This run uses the IHP SG13G2 PDK with a modified .lib file. The gates' delay, capacitance and power values were changed, so the results differ from those of the original IHP SG13G2. The other PDK files (.lef, .gds, wire RC) are unchanged.

--- src/rtl/mux_scan_pkg.sv ---
// Shared types and helpers for the 4:1 mux scan sequencer.
// Latency: n/a (declarations only).
// Backpressure: n/a.
package mux_scan_pkg;

    localparam int NUM_CH = 4;
    localparam int SEL_W  = 2;

    typedef enum logic {
        IDLE = 1'b0,
        HOLD = 1'b1
    } state_t;

    function automatic logic [NUM_CH-1:0] onehot(input logic [SEL_W-1:0] sel);
        logic [NUM_CH-1:0] v;
        v      = '0;
        v[sel] = 1'b1;
        return v;
    endfunction

endpackage

--- src/rtl/mux_scan_sequencer_rr_pick4.sv ---
// Round-robin picker: first requesting channel at or above ptr, wrapping 3->0.
// Latency: combinational.
// Backpressure: none; found=0 when no channel requests.
module rr_pick4
    import mux_scan_pkg::*;
(
    input  logic [NUM_CH-1:0] req,
    input  logic [SEL_W-1:0]  ptr,
    output logic              found,
    output logic [SEL_W-1:0]  idx
);

    logic [SEL_W-1:0] cand;

    // Scan offsets high-to-low so the smallest offset from ptr is the last write and wins.
    always_comb begin
        found = 1'b0;
        idx   = ptr;
        cand  = '0;
        for (int i = NUM_CH - 1; i >= 0; i--) begin
            cand = ptr + SEL_W'(i);
            if (req[cand]) begin
                found = 1'b1;
                idx   = cand;
            end
        end
    end

endmodule

--- src/rtl/mux_scan_sequencer.sv ---
// Round-robin scan of four mux channels: holds S1/S0 for DWELL cycles, then samples y.
// Latency: grant 1 cycle after the arbitration edge; y_valid DWELL+1 cycles after it.
// Backpressure: none; req is only looked at on arbitration edges, a dwell always completes.
module mux_scan_sequencer
    import mux_scan_pkg::*;
#(
    parameter int DWELL = 4,
    parameter int CNT_W = 4
) (
    input  logic              clk,
    input  logic              rst_n,
    input  logic              en,
    input  logic [NUM_CH-1:0] req,
    input  logic              y_in,
    output logic              S1,
    output logic              S0,
    output logic [NUM_CH-1:0] grant,
    output logic              busy,
    output logic              y_q,
    output logic [SEL_W-1:0]  y_ch,
    output logic              y_valid
);

    localparam logic [CNT_W-1:0] CNT_LOAD = CNT_W'(DWELL - 1);

    state_t            state_q, state_d;
    logic [SEL_W-1:0]  ptr_q, ptr_d;
    logic [SEL_W-1:0]  sel_q, sel_d;
    logic [CNT_W-1:0]  cnt_q, cnt_d;
    logic [NUM_CH-1:0] grant_q, grant_d;
    logic              yq_d;
    logic [SEL_W-1:0]  ych_d;
    logic              yvld_d;

    logic              dwell_done;
    logic [SEL_W-1:0]  pick_ptr;
    logic              pick_found;
    logic [SEL_W-1:0]  pick_idx;

    assign dwell_done = (state_q == HOLD) && (cnt_q == '0);

    // At the end of a dwell the picker already sees the advanced pointer,
    // which lets the next grant start without an idle bubble.
    assign pick_ptr = dwell_done ? (sel_q + SEL_W'(1)) : ptr_q;

    rr_pick4 u_pick (
        .req   (req),
        .ptr   (pick_ptr),
        .found (pick_found),
        .idx   (pick_idx)
    );

    always_comb begin
        state_d = state_q;
        ptr_d   = ptr_q;
        sel_d   = sel_q;
        cnt_d   = cnt_q;
        grant_d = grant_q;
        yq_d    = y_q;
        ych_d   = y_ch;
        yvld_d  = 1'b0;

        case (state_q)
            IDLE: begin
                if (en && pick_found) begin
                    state_d = HOLD;
                    sel_d   = pick_idx;
                    grant_d = onehot(pick_idx);
                    cnt_d   = CNT_LOAD;
                end else begin
                    grant_d = '0;
                end
            end
            HOLD: begin
                if (!dwell_done) begin
                    cnt_d = cnt_q - 1'b1;
                end else begin
                    yq_d   = y_in;
                    ych_d  = sel_q;
                    yvld_d = 1'b1;
                    ptr_d  = pick_ptr;
                    if (en && pick_found) begin
                        sel_d   = pick_idx;
                        grant_d = onehot(pick_idx);
                        cnt_d   = CNT_LOAD;
                    end else begin
                        state_d = IDLE;
                        grant_d = '0;
                    end
                end
            end
            default: begin
                state_d = IDLE;
                grant_d = '0;
            end
        endcase
    end

    always_ff @(posedge clk or negedge rst_n) begin
        if (!rst_n) begin
            state_q <= IDLE;
            ptr_q   <= '0;
            sel_q   <= '0;
            cnt_q   <= '0;
            grant_q <= '0;
            y_q     <= 1'b0;
            y_ch    <= '0;
            y_valid <= 1'b0;
        end else begin
            state_q <= state_d;
            ptr_q   <= ptr_d;
            sel_q   <= sel_d;
            cnt_q   <= cnt_d;
            grant_q <= grant_d;
            y_q     <= yq_d;
            y_ch    <= ych_d;
            y_valid <= yvld_d;
        end
    end

    assign S1    = sel_q[1];
    assign S0    = sel_q[0];
    assign grant = grant_q;
    assign busy  = (state_q == HOLD);

endmodule

--- config.mk ---
export PLATFORM = ihp-sg13g2
export DESIGN_NAME = mux_scan_sequencer
export DESIGN_NICKNAME = d
export VERILOG_FILES = /design/src/rtl/mux_scan_pkg.sv /design/src/rtl/mux_scan_sequencer_rr_pick4.sv /design/src/rtl/mux_scan_sequencer.sv
export SDC_FILE = /design/constraint.sdc
export NUM_CORES = 1
export LEC_CHECK = 0
export BUFFER_PORTS_ARGS = -buffer_cell sg13g2_buf_4
export CAP_MARGIN = 40
export CORE_AREA = 22 22 85 88
export CTS_BUF_LIST = sg13g2_buf_8
export DETAILED_ROUTE_END_ITERATION = 8
export DIE_AREA = 0 0 107 110
export LIB_FILES = /design/modified/sg13g2_stdcell_typ_1p20V_25C.lib
export PLACE_DENSITY = 0.58
export SETUP_SLACK_MARGIN = 0.05
export SKIP_CTS_REPAIR_TIMING = 1
export SLEW_MARGIN = 0
export SYNTH_ARGS = -nofsm -noshare
export SYNTH_HDL_FRONTEND = slang
export SYNTH_SLANG_ARGS = --single-unit
--- constraint.sdc ---
create_clock -name clk -period 2.6 [get_ports clk]
set_input_delay 0.52 -clock clk [delete_from_list [all_inputs] [get_ports clk]]
set_output_delay 0.52 -clock clk [all_outputs]
set_load 0.02 [all_outputs]
--- ihp-sg13g2_excerpts/config.mk ---
# Excerpt of ihp-sg13g2/config.mk
# The design's config.mk overrides what is set with ?=.
export DONT_USE_CELLS += \
sg13g2_lgcp_1 \
sg13g2_sighold \
sg13g2_slgcp_1 \
sg13g2_dfrbp_2
export CORE_MARGIN ?= 17.5
export PLACE_DENSITY ?= 0.65
export MIN_ROUTING_LAYER    ?= Metal2
export MAX_ROUTING_LAYER    ?= Metal5
--- ihp-sg13g2_excerpts/tech.lef ---
# Excerpt of ihp-sg13g2/lef/sg13g2_tech.lef
LAYER Metal2
  TYPE ROUTING ;
  DIRECTION VERTICAL ;
  PITCH 0.48 ;
  WIDTH 0.20 ;
END Metal2
LAYER Metal3
  TYPE ROUTING ;
  DIRECTION HORIZONTAL ;
  PITCH 0.42 ;
  WIDTH 0.20 ;
END Metal3
LAYER Metal4
  TYPE ROUTING ;
  DIRECTION VERTICAL ;
  PITCH 0.48 ;
  WIDTH 0.20 ;
END Metal4
LAYER Metal5
  TYPE ROUTING ;
  DIRECTION HORIZONTAL ;
  PITCH 0.42 ;
  WIDTH 0.20 ;
END Metal5
# Excerpt of ihp-sg13g2/lef/sg13g2_stdcell.lef
SITE CoreSite
  CLASS CORE ;
  SIZE 0.48 BY 3.78 ;
END CoreSite
--- ihp-sg13g2_excerpts/setRC.tcl ---
# Excerpt of ihp-sg13g2/setRC.tcl
# kohm/um and pF/um, for estimates until the routed wires are extracted.
set_layer_rc -layer Metal2 -resistance 2.53519E-03 -capacitance 1.69121E-04
set_layer_rc -layer Metal3 -resistance 1.54329E-03 -capacitance 1.82832E-04
set_layer_rc -layer Metal4 -resistance 6.31424E-04 -capacitance 1.66454E-04
set_layer_rc -layer Metal5 -resistance 6.84051E-04 -capacitance 8.57431E-05
set_wire_rc -signal -resistance 2.07259E-03 -capacitance 1.73072E-04
set_wire_rc -clock -resistance 2.48603E-03 -capacitance 1.44812E-04
--- ihp-sg13g2_excerpts/modified/cells.lib ---
/* modified .lib (not the original values) */
/* An excerpt, not the whole library; the values are the modified ones that the flow read. It holds,
   for a selection of cell families, the type with the most instances after synthesis (run 1). It
   also covers part of the worst setup path after layout (run 1). Delay tables are given for some
   arcs of that path, cut to the rows and columns near its slews and loads. Of an arc's conditions,
   only those that set its delay on the path are kept. Further tables are examples, with their first
   few index points only. Everything else is left out. */
/* /design/modified/sg13g2_stdcell_typ_1p20V_25C.lib (modified) */
library (sg13g2_stdcell_typ_1p20V_25C) {
  delay_model : table_lookup;
  capacitive_load_unit (1,pf);
  leakage_power_unit : "1pW";
  time_unit : "1ns";
  voltage_unit : "1V";
  nom_voltage : 1.2;
  power_lut_template (POWER_7x7ds1) {
    variable_1 : input_transition_time;
    variable_2 : total_output_net_capacitance;
  }
  lu_table_template (TIMING_DELAY_7x7ds1) {
    variable_1 : input_net_transition;
    variable_2 : total_output_net_capacitance;
  }
  power_lut_template (passive_POWER_7x1ds1) {
    variable_1 : input_transition_time;
  }
  cell (sg13g2_a21oi_1) {
    area : 9.072;
    cell_leakage_power : 69.831;
    pin (Y) {
      direction : "output";
      function : "!((A1*A2)+B1)";
      max_capacitance : 0.3;
      internal_power () {
        related_pin : "B1";
        rise_power (POWER_7x7ds1) {
          index_1 ("0.0186, 0.0966");
          index_2 ("0.001, 0.0234, 0.039");
          values ( \
            "0.0019843, 0.00238021, 0.00234369", \
            "0.00193171, 0.00216001, 0.00220251" \
          );
        }
      }
    }
    pin (A1) {
      direction : "input";
      capacitance : 0.00334545;
    }
    pin (A2) {
      direction : "input";
      capacitance : 0.00338493;
    }
    pin (B1) {
      direction : "input";
      capacitance : 0.0031949;
    }
  }
  cell (sg13g2_a22oi_1) {
    area : 10.8486;
    pin (Y) {
      direction : "output";
      function : "!((A1*A2)+(B1*B2))";
      max_capacitance : 0.3;
      timing () {
        related_pin : "A2";
        timing_sense : negative_unate;
        timing_type : combinational;
        when : "(A1 * B1)";
        cell_rise (TIMING_DELAY_7x7ds1) {
          index_1 ("0.0966, 0.174, 0.3294");
          index_2 ("0.001, 0.0234, 0.039");
          values ( \
            "0.0896085, 0.221432, 0.309656", \
            "0.108041, 0.249222, 0.338101", \
            "0.132856, 0.298242, 0.392453" \
          );
        }
      }
    }
    pin (A1) {
      direction : "input";
      capacitance : 0.00344501;
    }
    pin (A2) {
      direction : "input";
      capacitance : 0.00343622;
    }
    pin (B1) {
      direction : "input";
      capacitance : 0.00337204;
    }
    pin (B2) {
      direction : "input";
      capacitance : 0.00334708;
    }
  }
  cell (sg13g2_and2_1) {
    area : 9.072;
    cell_leakage_power : 78.4377;
    pin (X) {
      direction : "output";
      function : "(A*B)";
      max_capacitance : 0.3;
      timing () {
        related_pin : "A";
        timing_sense : positive_unate;
        timing_type : combinational;
        cell_rise (TIMING_DELAY_7x7ds1) {
          index_1 ("0.0186, 0.0966, 0.174");
          index_2 ("0.001, 0.0234");
          values ( \
            "0.0841978, 0.171554", \
            "0.125079, 0.213671", \
            "0.151906, 0.241548" \
          );
        }
      }
    }
    pin (A) {
      direction : "input";
      capacitance : 0.00241543;
    }
    pin (B) {
      direction : "input";
      capacitance : 0.00240931;
    }
  }
  cell (sg13g2_dfrbpq_1) {
    area : 48.9888;
    cell_leakage_power : 270.573;
    pin (Q) {
      direction : "output";
      function : "IQ";
      max_capacitance : 0.3;
      timing () {
        related_pin : "CLK";
        timing_sense : non_unate;
        timing_type : rising_edge;
        cell_fall (TIMING_DELAY_7x7ds1) {
          index_1 ("0.0186, 0.0966, 0.174");
          index_2 ("0.0234, 0.039");
          values ( \
            "0.303221, 0.35341", \
            "0.357937, 0.408324", \
            "0.394555, 0.444888" \
          );
        }
      }
    }
    pin (CLK) {
      direction : "input";
      capacitance : 0.00282507;
      internal_power () {
        rise_power (passive_POWER_7x1ds1) {
          index_1 ("0.0186, 0.0966, 0.174");
          values ( \
            "0.012041, 0.0116199, 0.0116487" \
          );
        }
      }
    }
    pin (D) {
      direction : "input";
      capacitance : 0.00144801;
    }
    pin (RESET_B) {
      direction : "input";
      capacitance : 0.00518839;
    }
    ff (IQ,IQN) {
      clear : "RESET_B'";
      clocked_on : "CLK";
      next_state : "D";
    }
  }
  cell (sg13g2_inv_1) {
    area : 5.4432;
    cell_leakage_power : 57.3329;
    pin (Y) {
      direction : "output";
      function : "!(A)";
      max_capacitance : 0.3;
      timing () {
        related_pin : "A";
        timing_sense : negative_unate;
        timing_type : combinational;
        cell_rise (TIMING_DELAY_7x7ds1) {
          index_1 ("0.0186, 0.0966, 0.174");
          index_2 ("0.001, 0.0234");
          values ( \
            "0.0306414, 0.126496", \
            "0.0593518, 0.189795", \
            "0.0736944, 0.239935" \
          );
        }
      }
    }
    pin (A) {
      direction : "input";
      capacitance : 0.00372769;
    }
  }
  cell (sg13g2_mux2_1) {
    area : 18.144;
    cell_leakage_power : 201.998;
    pin (X) {
      direction : "output";
      function : "(!S*A0)+(S*A1)";
      max_capacitance : 0.3;
      timing () {
        related_pin : "A0";
        timing_sense : positive_unate;
        timing_type : combinational;
        cell_rise (TIMING_DELAY_7x7ds1) {
          index_1 ("0.0186, 0.0966, 0.174");
          index_2 ("0.001, 0.0234, 0.039");
          values ( \
            "0.125975, 0.238582, 0.309363", \
            "0.182603, 0.295741, 0.366676", \
            "0.221138, 0.3357, 0.406863" \
          );
        }
      }
    }
    pin (A0) {
      direction : "input";
      capacitance : 0.00347569;
    }
    pin (A1) {
      direction : "input";
      capacitance : 0.00360576;
    }
    pin (S) {
      direction : "input";
      capacitance : 0.00631289;
    }
  }
  cell (sg13g2_nand3_1) {
    area : 9.072;
    cell_leakage_power : 61.9012;
    pin (Y) {
      direction : "output";
      function : "!(A*B*C)";
      max_capacitance : 0.3;
      timing () {
        related_pin : "B";
        timing_sense : negative_unate;
        timing_type : combinational;
        cell_fall (TIMING_DELAY_7x7ds1) {
          index_1 ("0.3294, 0.6408");
          index_2 ("0.001, 0.0234");
          values ( \
            "0.161382, 0.416511", \
            "0.204603, 0.53418" \
          );
        }
      }
    }
    pin (A) {
      direction : "input";
      capacitance : 0.0037149;
    }
    pin (B) {
      direction : "input";
      capacitance : 0.00388224;
    }
    pin (C) {
      direction : "input";
      capacitance : 0.00384313;
    }
  }
  cell (sg13g2_nor2_1) {
    area : 7.2576;
    cell_leakage_power : 77.9481;
    pin (Y) {
      direction : "output";
      function : "!(A+B)";
      max_capacitance : 0.3;
      timing () {
        related_pin : "A";
        timing_sense : negative_unate;
        timing_type : combinational;
        cell_rise (TIMING_DELAY_7x7ds1) {
          index_1 ("0.0186, 0.0966");
          index_2 ("0.001, 0.0234, 0.039");
          values ( \
            "0.0759257, 0.31298, 0.47548", \
            "0.118755, 0.369312, 0.532359" \
          );
        }
      }
    }
    pin (A) {
      direction : "input";
      capacitance : 0.00285824;
    }
    pin (B) {
      direction : "input";
      capacitance : 0.00274392;
    }
  }
  cell (sg13g2_o21ai_1) {
    area : 9.072;
    cell_leakage_power : 108.91;
    pin (Y) {
      direction : "output";
      function : "!((A1+A2)*B1)";
      max_capacitance : 0.3;
      timing () {
        related_pin : "A2";
        timing_sense : negative_unate;
        timing_type : combinational;
        cell_rise (TIMING_DELAY_7x7ds1) {
          index_1 ("0.0186, 0.0966, 0.174");
          index_2 ("0.001, 0.0234, 0.039");
          values ( \
            "0.0947438, 0.35051, 0.524452", \
            "0.142394, 0.408227, 0.58274", \
            "0.175838, 0.464608, 0.63983" \
          );
        }
        cell_fall (TIMING_DELAY_7x7ds1) {
          index_1 ("0.0186, 0.0966, 0.174");
          index_2 ("0.001, 0.0234");
          values ( \
            "0.0637023, 0.21655", \
            "0.101356, 0.27336", \
            "0.12194, 0.320196" \
          );
        }
      }
      internal_power () {
        related_pin : "B1";
        rise_power (POWER_7x7ds1) {
          index_1 ("0.0186, 0.0966");
          index_2 ("0.001, 0.0234, 0.039");
          values ( \
            "0.00284813, 0.00371182, 0.003699", \
            "0.0025902, 0.00331488, 0.00338042" \
          );
        }
      }
    }
    pin (A1) {
      direction : "input";
      capacitance : 0.00428187;
    }
    pin (A2) {
      direction : "input";
      capacitance : 0.00424256;
    }
    pin (B1) {
      direction : "input";
      capacitance : 0.00407623;
    }
  }
  cell (sg13g2_or2_2) {
    area : 10.8864;
    cell_leakage_power : 107.596;
    pin (X) {
      direction : "output";
      function : "(A+B)";
      max_capacitance : 0.6;
    }
    pin (A) {
      direction : "input";
      capacitance : 0.00311923;
    }
    pin (B) {
      direction : "input";
      capacitance : 0.00290021;
    }
  }
  cell (sg13g2_or3_2) {
    area : 14.5152;
    pin (X) {
      direction : "output";
      function : "(A+B+C)";
      max_capacitance : 0.6;
      timing () {
        related_pin : "B";
        timing_sense : positive_unate;
        timing_type : combinational;
        cell_fall (TIMING_DELAY_7x7ds1) {
          index_1 ("0.0966, 0.174");
          index_2 ("0.001, 0.0468");
          values ( \
            "0.313158, 0.462844", \
            "0.35189, 0.502604" \
          );
        }
      }
    }
    pin (A) {
      direction : "input";
      capacitance : 0.00328383;
    }
    pin (B) {
      direction : "input";
      capacitance : 0.00320236;
    }
    pin (C) {
      direction : "input";
      capacitance : 0.00304382;
    }
  }
  cell (sg13g2_xnor2_1) {
    area : 14.5152;
    cell_leakage_power : 99.3312;
    pin (Y) {
      direction : "output";
      function : "!(A^B)";
      max_capacitance : 0.3;
      timing () {
        related_pin : "A";
        timing_sense : non_unate;
        timing_type : combinational;
        cell_rise (TIMING_DELAY_7x7ds1) {
          index_1 ("0.0186, 0.0966");
          index_2 ("0.001, 0.0234, 0.039");
          values ( \
            "0.0549401, 0.188279, 0.27911", \
            "0.0827572, 0.220769, 0.311968" \
          );
        }
      }
    }
    pin (A) {
      direction : "input";
      capacitance : 0.00663371;
    }
    pin (B) {
      direction : "input";
      capacitance : 0.00600421;
    }
  }
}
# results with the modified .lib
# Word-level counts from Yosys, hierarchy flattened
# Cells that the tools add are included.
[totals] reg_bits=17 latch_bits=0 mem_bits_rw=0 rom_bits=0 inputBits=8 out_inout_bits=11 n_memories=0
[classes] add_sub_neg=5 mul=0 div_mod_pow=0 n_lt_le_gt_ge=6 n_eq_ne=1 shift=0 muxes=33 bitwise_logic=1 n_reduce_logical=5
[ops] operator="4-bit 2-to-1 mux" count=4
[ops] operator="4-bit one-hot mux with 2 select lines" count=2
[ops] operator="2-bit by 3-bit less-than comparator with 1-bit output (second input constant)" count=5
[ops] operator="2-bit 2-to-1 mux" count=7
[ops] operator="1-bit 2-to-1 mux" count=13
[ops] operator="1-bit binary-select mux with 2-bit select" count=4
[ops] operator="2-bit by 1-bit adder with 2-bit output (second input constant)" count=2
[ops] operator="2-bit adder (second input constant)" count=2
[ops] operator="4-bit logical NOT" count=1
[ops] operator="2-bit one-hot mux with 2 select lines" count=1
[ops] operator="4-bit by 1-bit subtractor with 4-bit output (second input constant)" count=1
[ops] operator="1-bit logical AND" count=3
[ops] operator="1-bit demux with 2-bit select" count=1
[ops] operator="2-bit by 1-bit greater-or-equal comparator with 1-bit output (second input constant)" count=1
[ops] operator="2-bit by 1-bit != test with 1-bit output (second input constant)" count=1
[ops] operator="1-bit one-hot mux with 2 select lines" count=1
[ops] operator="2-bit AND reduction" count=1
[ops] operator="1-bit inverter" count=1

# Longest topological paths before layout
# Gate-level depths: netlist (run 1).
[depth] word_depth=17 depth_mapped=7 mapped_depth_nobuf=7

# Hierarchy
# A second synthesis (run 1) with hierarchy kept.
[hier_totals] cells_unflattened=80 hier_area_um2=1564.0
[modules_own_cells] mod="mux_scan_sequencer" instances=1 cells_per_inst=63 area_each_um2=1409.8 seq_area_each_um2=832.8
[modules_own_cells] mod="rr_pick4" instances=1 cells_per_inst=17 area_each_um2=154.2 seq_area_each_um2=0.0

# Worst setup path before layout (run 1)
# OpenSTA, ideal clock, no wires.
[synth_timing] kind="reg-to-reg" start="register state_q, in the netlist busy" end="register grant_q[1], in the netlist grant[1]" setup_ps=171 t_arrival_ps=1794 t_required_ps=2429 path_slack_ps=635 path_stages_with_launch=7 n_path_buf=0 period_less_slack_ps=1965 path_cell_list="dfrbpq_1 > nor2b_2 > nand2_1 > a221oi_1 > a22oi_1 > nor3_1 > a21o_1"
[synth_between] elab_chain_len=16
[synth_lines] item="start: declaration" line="mux_scan_sequencer.sv:26" rtl="state_t state_q, state_d;"
[synth_lines] item="start signal: assignment" line="mux_scan_sequencer.sv:110" rtl="state_q <= state_d;"
[synth_lines] item="1-bit logical AND" line="mux_scan_sequencer.sv:40" rtl="assign dwell_done = (state_q == HOLD) && (cnt_q == '0);"
[synth_lines] item="2-bit 2-to-1 mux" line="mux_scan_sequencer.sv:44" rtl="assign pick_ptr = dwell_done ? (sel_q + SEL_W'(1)) : ptr_q;"
[synth_lines] item="2-bit adder" line="mux_scan_sequencer_rr_pick4.sv:21" rtl="cand = ptr + SEL_W'(i);"
[synth_lines] item="1-bit binary-select mux with 2-bit select" line="mux_scan_sequencer_rr_pick4.sv:22" rtl="if (req[cand]) begin"
[synth_lines] item="1-bit 2-to-1 mux (implied by the code)" line="mux_scan_sequencer_rr_pick4.sv:22"
[synth_lines] item="2-bit 2-to-1 mux (4 in a row)" line="mux_scan_sequencer_rr_pick4.sv:22"
[synth_lines] item="2-bit by 3-bit less-than comparator with 1-bit output (implied by the code) or 2-bit by 1-bit greater-or-equal comparator with 1-bit output (tied branches)" line="mux_scan_pkg.sv:17" rtl="v[sel] = 1'b1;"
[synth_lines] item="1-bit logical AND (implied by the code)" line="mux_scan_pkg.sv:17"
[synth_lines] item="1-bit 2-to-1 mux (implied by the code)" line="mux_scan_pkg.sv:17"
[synth_lines] item="1-bit demux with 2-bit select" line="mux_scan_pkg.sv:17"
[synth_lines] item="4-bit 2-to-1 mux" line="mux_scan_sequencer.sv:65, mux_scan_sequencer.sv:82"
[synth_lines] item="4-bit 2-to-1 mux" line="mux_scan_sequencer.sv:75" rtl="if (!dwell_done) begin"
[synth_lines] item="4-bit one-hot mux with 2 select lines" line="mux_scan_sequencer.sv:63" rtl="case (state_q)"
[synth_lines] item="end signal: assignment" line="mux_scan_sequencer.sv:114" rtl="grant_q <= grant_d;"
[synth_lines] item="end: declaration" line="mux_scan_sequencer.sv:30" rtl="logic [NUM_CH-1:0] grant_q, grant_d;"
# Parallel ways exist; a longest one is shown, timed or not. The select of a mux whose other input is x is not followed.
# A chain may end at the register's enable or synchronous reset.

# Final worst setup path (run 1)
[layout_timing] start="register cnt_q[1]" end="register grant_q[0], in the netlist grant[0]"
[layout_between] elab_chain_len=17
[layout_lines] item="start: declaration" line="mux_scan_sequencer.sv:29" rtl="logic [CNT_W-1:0] cnt_q, cnt_d;"
[layout_lines] item="start signal: assignment" line="mux_scan_sequencer.sv:113" rtl="cnt_q <= cnt_d;"
[layout_lines] item="4-bit logical NOT (*)" line="mux_scan_sequencer.sv:40"
[layout_lines] item="1-bit logical AND (*)" line="mux_scan_sequencer.sv:40"
[layout_lines] item="2-bit 2-to-1 mux" line="mux_scan_sequencer.sv:44"
[layout_lines] item="2-bit adder" line="mux_scan_sequencer_rr_pick4.sv:21"
[layout_lines] item="1-bit binary-select mux with 2-bit select" line="mux_scan_sequencer_rr_pick4.sv:22"
[layout_lines] item="1-bit 2-to-1 mux (implied by the code)" line="mux_scan_sequencer_rr_pick4.sv:22"
[layout_lines] item="2-bit 2-to-1 mux (4 in a row)" line="mux_scan_sequencer_rr_pick4.sv:22"
[layout_lines] item="2-bit by 3-bit less-than comparator with 1-bit output (implied by the code) or 2-bit by 1-bit greater-or-equal comparator with 1-bit output (tied branches)" line="mux_scan_pkg.sv:17"
[layout_lines] item="1-bit logical AND (implied by the code)" line="mux_scan_pkg.sv:17"
[layout_lines] item="1-bit 2-to-1 mux (implied by the code)" line="mux_scan_pkg.sv:17"
[layout_lines] item="1-bit demux with 2-bit select" line="mux_scan_pkg.sv:17"
[layout_lines] item="4-bit 2-to-1 mux" line="mux_scan_sequencer.sv:65, mux_scan_sequencer.sv:82"
[layout_lines] item="4-bit 2-to-1 mux" line="mux_scan_sequencer.sv:75"
[layout_lines] item="4-bit one-hot mux with 2 select lines" line="mux_scan_sequencer.sv:63"
# Every way passes the cells marked *; elsewhere a longest branch is shown, timed or not. The select of a mux whose other input is x is not followed.

# The excerpt's cells in the synthesized netlist (run 1)
[synth_cells_by_type] cell_type="dfrbpq_1" count=17 area_um2=832.8
[synth_cells_by_type] cell_type="a21oi_1" count=8 area_um2=72.6
[synth_cells_by_type] cell_type="o21ai_1" count=8 area_um2=72.6
[synth_cells_by_type] cell_type="nor2_1" count=7 area_um2=50.8
[synth_cells_by_type] cell_type="inv_1" count=7 area_um2=38.1
[synth_cells_by_type] cell_type="and2_1" count=4 area_um2=36.3
[synth_cells_by_type] cell_type="nand3_1" count=4 area_um2=36.3
[synth_cells_by_type] cell_type="mux2_1" count=3 area_um2=54.4
[synth_cells_by_type] cell_type="a22oi_1" count=3 area_um2=32.5
[synth_cells_by_type] cell_type="or2_2" count=2 area_um2=21.8
[synth_cells_by_type] cell_type="or3_2" count=1 area_um2=14.5
[synth_cells_by_type] cell_type="xnor2_1" count=1 area_um2=14.5
[synth_cells_by_type] cell_type="types not in the excerpt (12)" count=24 area_um2=255.8
[synth_cells_by_type] cell_type="total" count=89 area_um2=1533.1

# Worst setup path after layout (run 1), arc by arc
# Loads are pin plus wire capacitance. Wire resistance can move a delay away from a plain table lookup.
[layout_launch] kind="reg-to-reg" launch_clock_arrival_ns=0.1566
[layout_arcs] cell_type="dfrbpq_1" arc="CLK to Q" edges="rise to fall" wire_delay_in_ns=0.0000 in_slew_ns=0.0279 fanout=5 output_load_pF=0.0294 cell_delay_ns=0.3290
[layout_arcs] cell_type="or3_2" arc="B to X" edges="fall to fall" wire_delay_in_ns=0.0003 in_slew_ns=0.1388 fanout=4 output_load_pF=0.0203 cell_delay_ns=0.3976
[layout_arcs] cell_type="o21ai_1" arc="A2 to Y" edges="fall to rise" wire_delay_in_ns=0.0002 in_slew_ns=0.1104 fanout=4 output_load_pF=0.0245 cell_delay_ns=0.4306
[layout_arcs] cell_type="nand3_1" arc="B to Y" edges="rise to fall" wire_delay_in_ns=0.0005 in_slew_ns=0.4377 fanout=2 output_load_pF=0.0094 cell_delay_ns=0.2820
[layout_arcs] cell_type="a22oi_1" arc="A2 to Y" edges="fall to rise" wire_delay_in_ns=0.0000 in_slew_ns=0.2068 fanout=2 output_load_pF=0.0113 cell_delay_ns=0.1804
[layout_arcs] cell_type="o21ai_1" arc="A2 to Y" edges="rise to fall" wire_delay_in_ns=0.0002 in_slew_ns=0.1342 fanout=2 output_load_pF=0.0116 cell_delay_ns=0.1988
[layout_arcs] cell_type="o21ai_1" arc="A2 to Y" edges="fall to rise" wire_delay_in_ns=0.0002 in_slew_ns=0.1681 fanout=1 output_load_pF=0.0051 cell_delay_ns=0.2258
[layout_path_end] t_arrival_ns=2.2022 t_required_ns=2.5225 path_slack_ns=0.3203

# results with the modified .lib
==> flow_metrics.env, run 1 <==
export IMPL_drc_errors=0
export IMPL_drive_gt1_share_pct=24.6
export IMPL_metal4_usage_pct=0
export IMPL_rsz0062_at_grt="false"
export IMPL_crit_path_start="cnt_q[1]$_DFF_PN0_"
export IMPL_numCtsBuffers=5
export IMPL_area_delta_synth_final_pct=27.2
export IMPL_tritoncts="built"
export IMPL_min_path_type="flop to flop"
export IMPL_rr_endpoint="grant[0]$_DFFE_PN0P_"
export IMPL_htreeDepth=2
export IMPL_cap_violations=0
export IMPL_setup_violations_final=0
export IMPL_synth_cells=89
export IMPL_outcome="complete, no violations"
export IMPL_place_port_buffers=18
export IMPL_setup_worst_path_end_class="flop"
export IMPL_route_antenna_remaining_nets=0
export IMPL_crit_end="grant[0]$_DFFE_PN0P_"
export IMPL_root_buffer="buf_8"
export IMPL_antenna_found_initial=0
export IMPL_cp_data_arrival_time_ns=2.20
export IMPL_grt_pass1_vias=785
export IMPL_grt_use_metal2_pct=10.5
export IMPL_netlist_top_cells_area="dfrbpq_1, a21oi_1, o21ai_1"
export IMPL_path_clk_slew_ns=0.03
export IMPL_drt_total_wl_um=3150
export IMPL_yosys_area_top_type="dfrbpq_1"
export IMPL_drt_iter0_markers=74
export IMPL_yosysSeqAreaShare_pct=54.3
export IMPL_synth_main_ff_cell="dfrbpq_1"
export IMPL_fin_crit_sh_pct=87.7
export IMPL_drt_vias_per_instance=6.15
export IMPL_num_antenna_cells=0
export IMPL_wl_metal4_um=58
export IMPL_numClockSinks=17
export IMPL_num_fill_cells=230
export IMPL_setup_tns_final_ns=0
export IMPL_layoutNonFillerInstCount=118
export IMPL_firstDrtPassIters=3
export IMPL_finish_instance_area_um2=1950
export IMPL_regArea_um2=833
export IMPL_clk_path_buf_depth=2
export IMPL_wirelength_metal2_um=1740
export IMPL_reg2reg_depth=6
export IMPL_grt_start_max_net_pins=9
export IMPL_fin_hold_ws_ns=0.471
export IMPL_whs_path_depth=2
export IMPL_dp_hpwl_um=2330
export IMPL_cellLeakagePower_nw=78.0
export IMPL_critPathMaxFanout=5
export IMPL_dp_slack_ns=0.447
export IMPL_multiInputGateArea_um2=662
export IMPL_routedWlPerCell_um=26.7
export IMPL_syn_avg_cell_area_um2=17.2
export IMPL_detailroute_via_count=726
export IMPL_ys_seq_elements=17
export IMPL_dp_cells=110
export IMPL_slew_violations=0
export IMPL_syn_num_nets=97
export IMPL_start_util_pct=37.9
export IMPL_nWellTaps=0
export IMPL_fmax_mhz=439
export IMPL_grt_util_all_layers_pct=4.05
export IMPL_powerDensity_nw_per_um2=673
export IMPL_routabilityCongestion=0.484
export IMPL_peakVddDrop_uv=4220
export IMPL_die_h_um=110
export IMPL_use_metal3_pct=6.18
export IMPL_netlist_area_um2=1530
export IMPL_nNetsFinal=125
export IMPL_most_common_layout_cells="buf_4, dfrbpq_1, inv_1"
export IMPL_die_area_um2=11800
export IMPL_finalHoldViolations=0
export IMPL_crit_type="flop to flop"
export IMPL_wl_metal3_um=1350
export IMPL_rows=17
export IMPL_period_minus_slack_ns=2.28
export IMPL_critPathRequiredTime_ns=2.52
export IMPL_slew_headroom_pct=82.5
export IMPL_pin_count=19
export IMPL_yosys_warnings=1
export IMPL_mostFrequentLayoutCell="buf_4"
export IMPL_grt_overflow=0
export IMPL_critPathLaunchType="flop"
export IMPL_grt_pass1_wl_um=4950
export IMPL_grt_busiest_layer="Metal2"
export IMPL_p_total_mw=1.31
export IMPL_synth_distinct_cells=24
export IMPL_fin_worst_skew_ns=0.00197
export IMPL_r2r_setup_slack_ns=0.32
export IMPL_clk_latency_ns=0.16
export IMPL_fin_util_pct=48.3
export IMPL_fp_dieW_um=107
export IMPL_core_area_um2=4040
export IMPL_setup_slack_ns=0.320
export IMPL_synth_top_cell_area_share_pct=54.3
export IMPL_drv_fanout=0
export IMPL_reg2reg_from="cnt_q[1]$_DFF_PN0_"
export IMPL_placed_area_um2=1820
export IMPL_worstMarginPinSlew_ns=0.438
## registers in the layout, indices dropped and copies added, names as in the netlist
name,cells
y_q,1
cnt_q,4
busy,1
y_ch,2
sel_q,2
grant,4
y_valid,1
ptr_q,2
## worst min path at each step
stage,start,end,slack [ns]
2_1_floorplan,cnt_q[2]$_DFF_PN0_,cnt_q[2]$_DFF_PN0_,0.44
3_3_place_gp,grant[0]$_DFFE_PN0P_,grant[0]$_DFFE_PN0P_,0.46
3_5_place_dp,grant[0]$_DFFE_PN0P_,grant[0]$_DFFE_PN0P_,0.45
6_report,grant[2]$_DFFE_PN0P_,grant[2]$_DFFE_PN0P_,0.47
4_1_cts,grant[2]$_DFFE_PN0P_,grant[2]$_DFFE_PN0P_,0.47
5_1_grt,grant[3]$_DFFE_PN0P_,grant[3]$_DFFE_PN0P_,0.49
## synth_stat cells, types with 2 or more instances
cell type,number
dfrbpq_1,17
a21oi_1,8
o21ai_1,8
inv_1,7
nor2_1,7
a21o_1,4
and2_1,4
nand2_1,4
nand3_1,4
a22oi_1,3
mux2_1,3
nand2b_1,3
nor3_1,3
nor2b_1,2
nor2b_2,2
or2_2,2
## cell families (layout without fill, tap and decap cells)
group | count (synthesis) | in the layout | share of synthesized area, %
AOI/OAI and AO/OA | 24 | 24 | 15.9
xor gates and xnor gates | 2 | 2 | 1.89
buffers and inverters | 7 | 36 | 2.49
DFF | 17 | 17 | 54.3
muxes | 3 | 3 | 3.55
and+or+nand+nor | 36 | 36 | 21.9
## power breakdown
part           switching (mW)  total [mW]  internal [mW]
Combinational           0.231       0.461          0.230
Clock                  0.0802       0.260          0.180
Sequential             0.0584       0.592          0.534
## layer usage
| layer | share of wire (%) | up-vias |
|---|---|---|
| Metal1 | - | 377 |
| Metal2 | 55 | 341 |
| Metal3 | 43 | 8 |
| Metal4 | 1.8 | 0 |
| Metal5 | 0 | - |
## critical path, stage by stage (launching register included)
cell	delay, ns
dfrbpq_1	0.33
or3_2	0.40
o21ai_1	0.43
nand3_1	0.28
a22oi_1	0.18
o21ai_1	0.20
o21ai_1	0.23
## final cells by class
type / count / share of cell area [%]
inverter: 7 / 1.95
multi-input combinational: 65 / 34.0
clock inverter: 3 / 0.837
clock buffer: 5 / 6.05
timing repair buffer: 21 / 14.5
sequential: 17 / 42.7
Note: power is estimated with default switching activity, not from simulation.
==> run 2, diff against run 1 <==
- CTS_BUF_LIST: sg13g2_buf_8 -> default
# results with the modified .lib
==> flow_metrics.env, run 2 (synthesized netlist as in run 1, its figures left out) <==
export IMPL_drv_fanout=0
export IMPL_hp_start="grant[0]$_DFFE_PN0P_"
export IMPL_rsz0062_at_grt="false"
export IMPL_area_delta_synth_final_pct=23.2
export IMPL_rows=17
export IMPL_setup_tns_final_ns=0
export IMPL_worstMarginPinSlew_ns=0.427
export IMPL_whs_path_depth=2
export IMPL_setup_violations_final=0
export IMPL_grt_overflow=0
export IMPL_path_buf_inv=0
export IMPL_root_buffer="buf_2"
export IMPL_slew_headroom_pct=83.0
export IMPL_wirelength_metal2_um=1520
export IMPL_critPathRequiredTime_ns=2.65
export IMPL_drc_errors=0
export IMPL_rr_endpoint="grant[3]$_DFFE_PN0P_"
export IMPL_pin_count=19
export IMPL_grt_pass1_wl_um=4760
export IMPL_drt_total_wl_um=3010
export IMPL_grt_start_max_net_pins=9
export IMPL_fin_worst_skew_ns=0.00368
export IMPL_routedWlPerCell_um=25.5
export IMPL_drt_vias_per_instance=6.18
export IMPL_min_path_type="flop to flop"
export IMPL_cp_slowest_stage_delay_ns=0.41
export IMPL_drive_gt1_share_pct=27.1
export IMPL_nNetsFinal=125
export IMPL_nWellTaps=0
export IMPL_clk_latency_ns=0.21
export IMPL_start_util_pct=37.9
export IMPL_fmax_mhz=450
export IMPL_cellLeakagePower_nw=78.5
export IMPL_min_to="grant[0]$_DFFE_PN0P_"
export IMPL_grt_util_all_layers_pct=3.85
export IMPL_slew_violations=0
export IMPL_cp_data_arrival_time_ns=2.27
export IMPL_wl_metal4_um=105
export IMPL_crit_cells=6
export IMPL_grt_pass1_vias=780
export IMPL_setup_worst_path_end_class="flop"
export IMPL_mostFrequentLayoutCell="buf_4"
export IMPL_wl_metal3_um=1380
export IMPL_place_port_buffers=18
export IMPL_most_common_layout_cells="buf_4, dfrbpq_1, o21ai_1, a21oi_1, buf_2"
export IMPL_r2r_setup_slack_ns=0.38
export IMPL_cp_top_family="simple AND/OR/NAND/NOR gates"
export IMPL_routabilityCongestion=0.484
export IMPL_critPathMaxFanout=8
export IMPL_fin_crit_sh_pct=85.6
export IMPL_die_h_um=110
export IMPL_crit_chain="nor2b_2, nand3b_1, a21oi_1, o21ai_1, nor3_1, a21o_1"
export IMPL_firstDrtPassIters=4
export IMPL_outcome="complete, no violations"
export IMPL_numClockSinks=17
export IMPL_antenna_found_initial=0
export IMPL_peakVddDrop_uv=3710
export IMPL_htreeDepth=2
export IMPL_period_minus_slack_ns=2.22
export IMPL_p_total_mw=1.18
export IMPL_core_area_um2=4040
export IMPL_cap_violations=0
export IMPL_critPathLaunchType="flop"
export IMPL_drt_iter0_markers=54
export IMPL_detailroute_via_count=729
export IMPL_die_area_um2=11800
export IMPL_critPathSlowestCell="nor2b_2"
export IMPL_reg2reg_from="busy$_DFF_PN0_"
export IMPL_route_antenna_remaining_nets=0
export IMPL_num_antenna_cells=0
export IMPL_powerDensity_nw_per_um2=624
export IMPL_num_fill_cells=240
export IMPL_fin_util_pct=46.7
export IMPL_finalHoldViolations=0
export IMPL_fp_dieW_um=107
export IMPL_crit_type="flop to flop"
export IMPL_path_clk_slew_ns=0.06
export IMPL_reg2reg_depth=6
export IMPL_tritoncts="built"
export IMPL_clk_path_buf_depth=2
export IMPL_numCtsBuffers=5
export IMPL_dp_hpwl_um=2330
## run 2: cell types whose count changed in the layout (fill, tap and decap cells not counted), sizes merged
cell / before / now
inv: 10 / 7
buf: 26 / 29
## run 2: worst register-to-register path: stages (launching register included)
cell      delay (ns)
dfrbpq_1        0.40
nor2b_2         0.41
nand3b_1        0.34
a21oi_1         0.15
o21ai_1         0.16
nor3_1          0.41
a21o_1          0.19
## run 2: worst max-delay path by stage
stage                             startpoint              endpoint  slack [ns]
after global placement        busy$_DFF_PN0_  grant[1]$_DFFE_PN0P_        0.47
after detailed placement  cnt_q[1]$_DFF_PN0_  grant[2]$_DFFE_PN0P_        0.45
after CTS                 cnt_q[3]$_DFF_PN0_  grant[2]$_DFFE_PN0P_        0.41
final                         busy$_DFF_PN0_  grant[3]$_DFFE_PN0P_        0.38
after global routing          busy$_DFF_PN0_  grant[3]$_DFFE_PN0P_        0.24
after floorplan               busy$_DFF_PN0_  grant[1]$_DFFE_PN0P_        0.63
## run 2: power by group
group | switching [mW] | internal, mW
Clock | 0.0620 | 0.0737
Sequential | 0.0565 | 0.530
Combinational | 0.226 | 0.230
## run 2: stage by stage
step	setup slack, ns	cells	hold WS [ns]	area, um2
after floorplan	0.635	89	0.439	1530
after global placement	0.472	110	0.459	1820
after detailed placement	0.447	110	0.452	1820
after CTS	0.412	118	0.476	1890
after global routing	0.237	118	0.512	1890
final	0.376	118	0.474	1890
## run 2: routing by layer
layer	track usage [%]	vias up	share of wire, %
Metal1	-	378	-
Metal2	9.56	337	51
Metal3	6.21	14	46
Metal4	0	0	3.5
Metal5	0	-	0
## run 2: area by class of cell
cell class | instances | area, um2 | area share (%)
Inverter | 7 | 38.1 | 2.02
Multi-Input combinational cell | 65 | 662 | 35.1
Timing Repair Buffer | 21 | 283 | 15.0
Clock buffer | 8 | 72.6 | 3.84
Sequential cell | 17 | 833 | 44.1
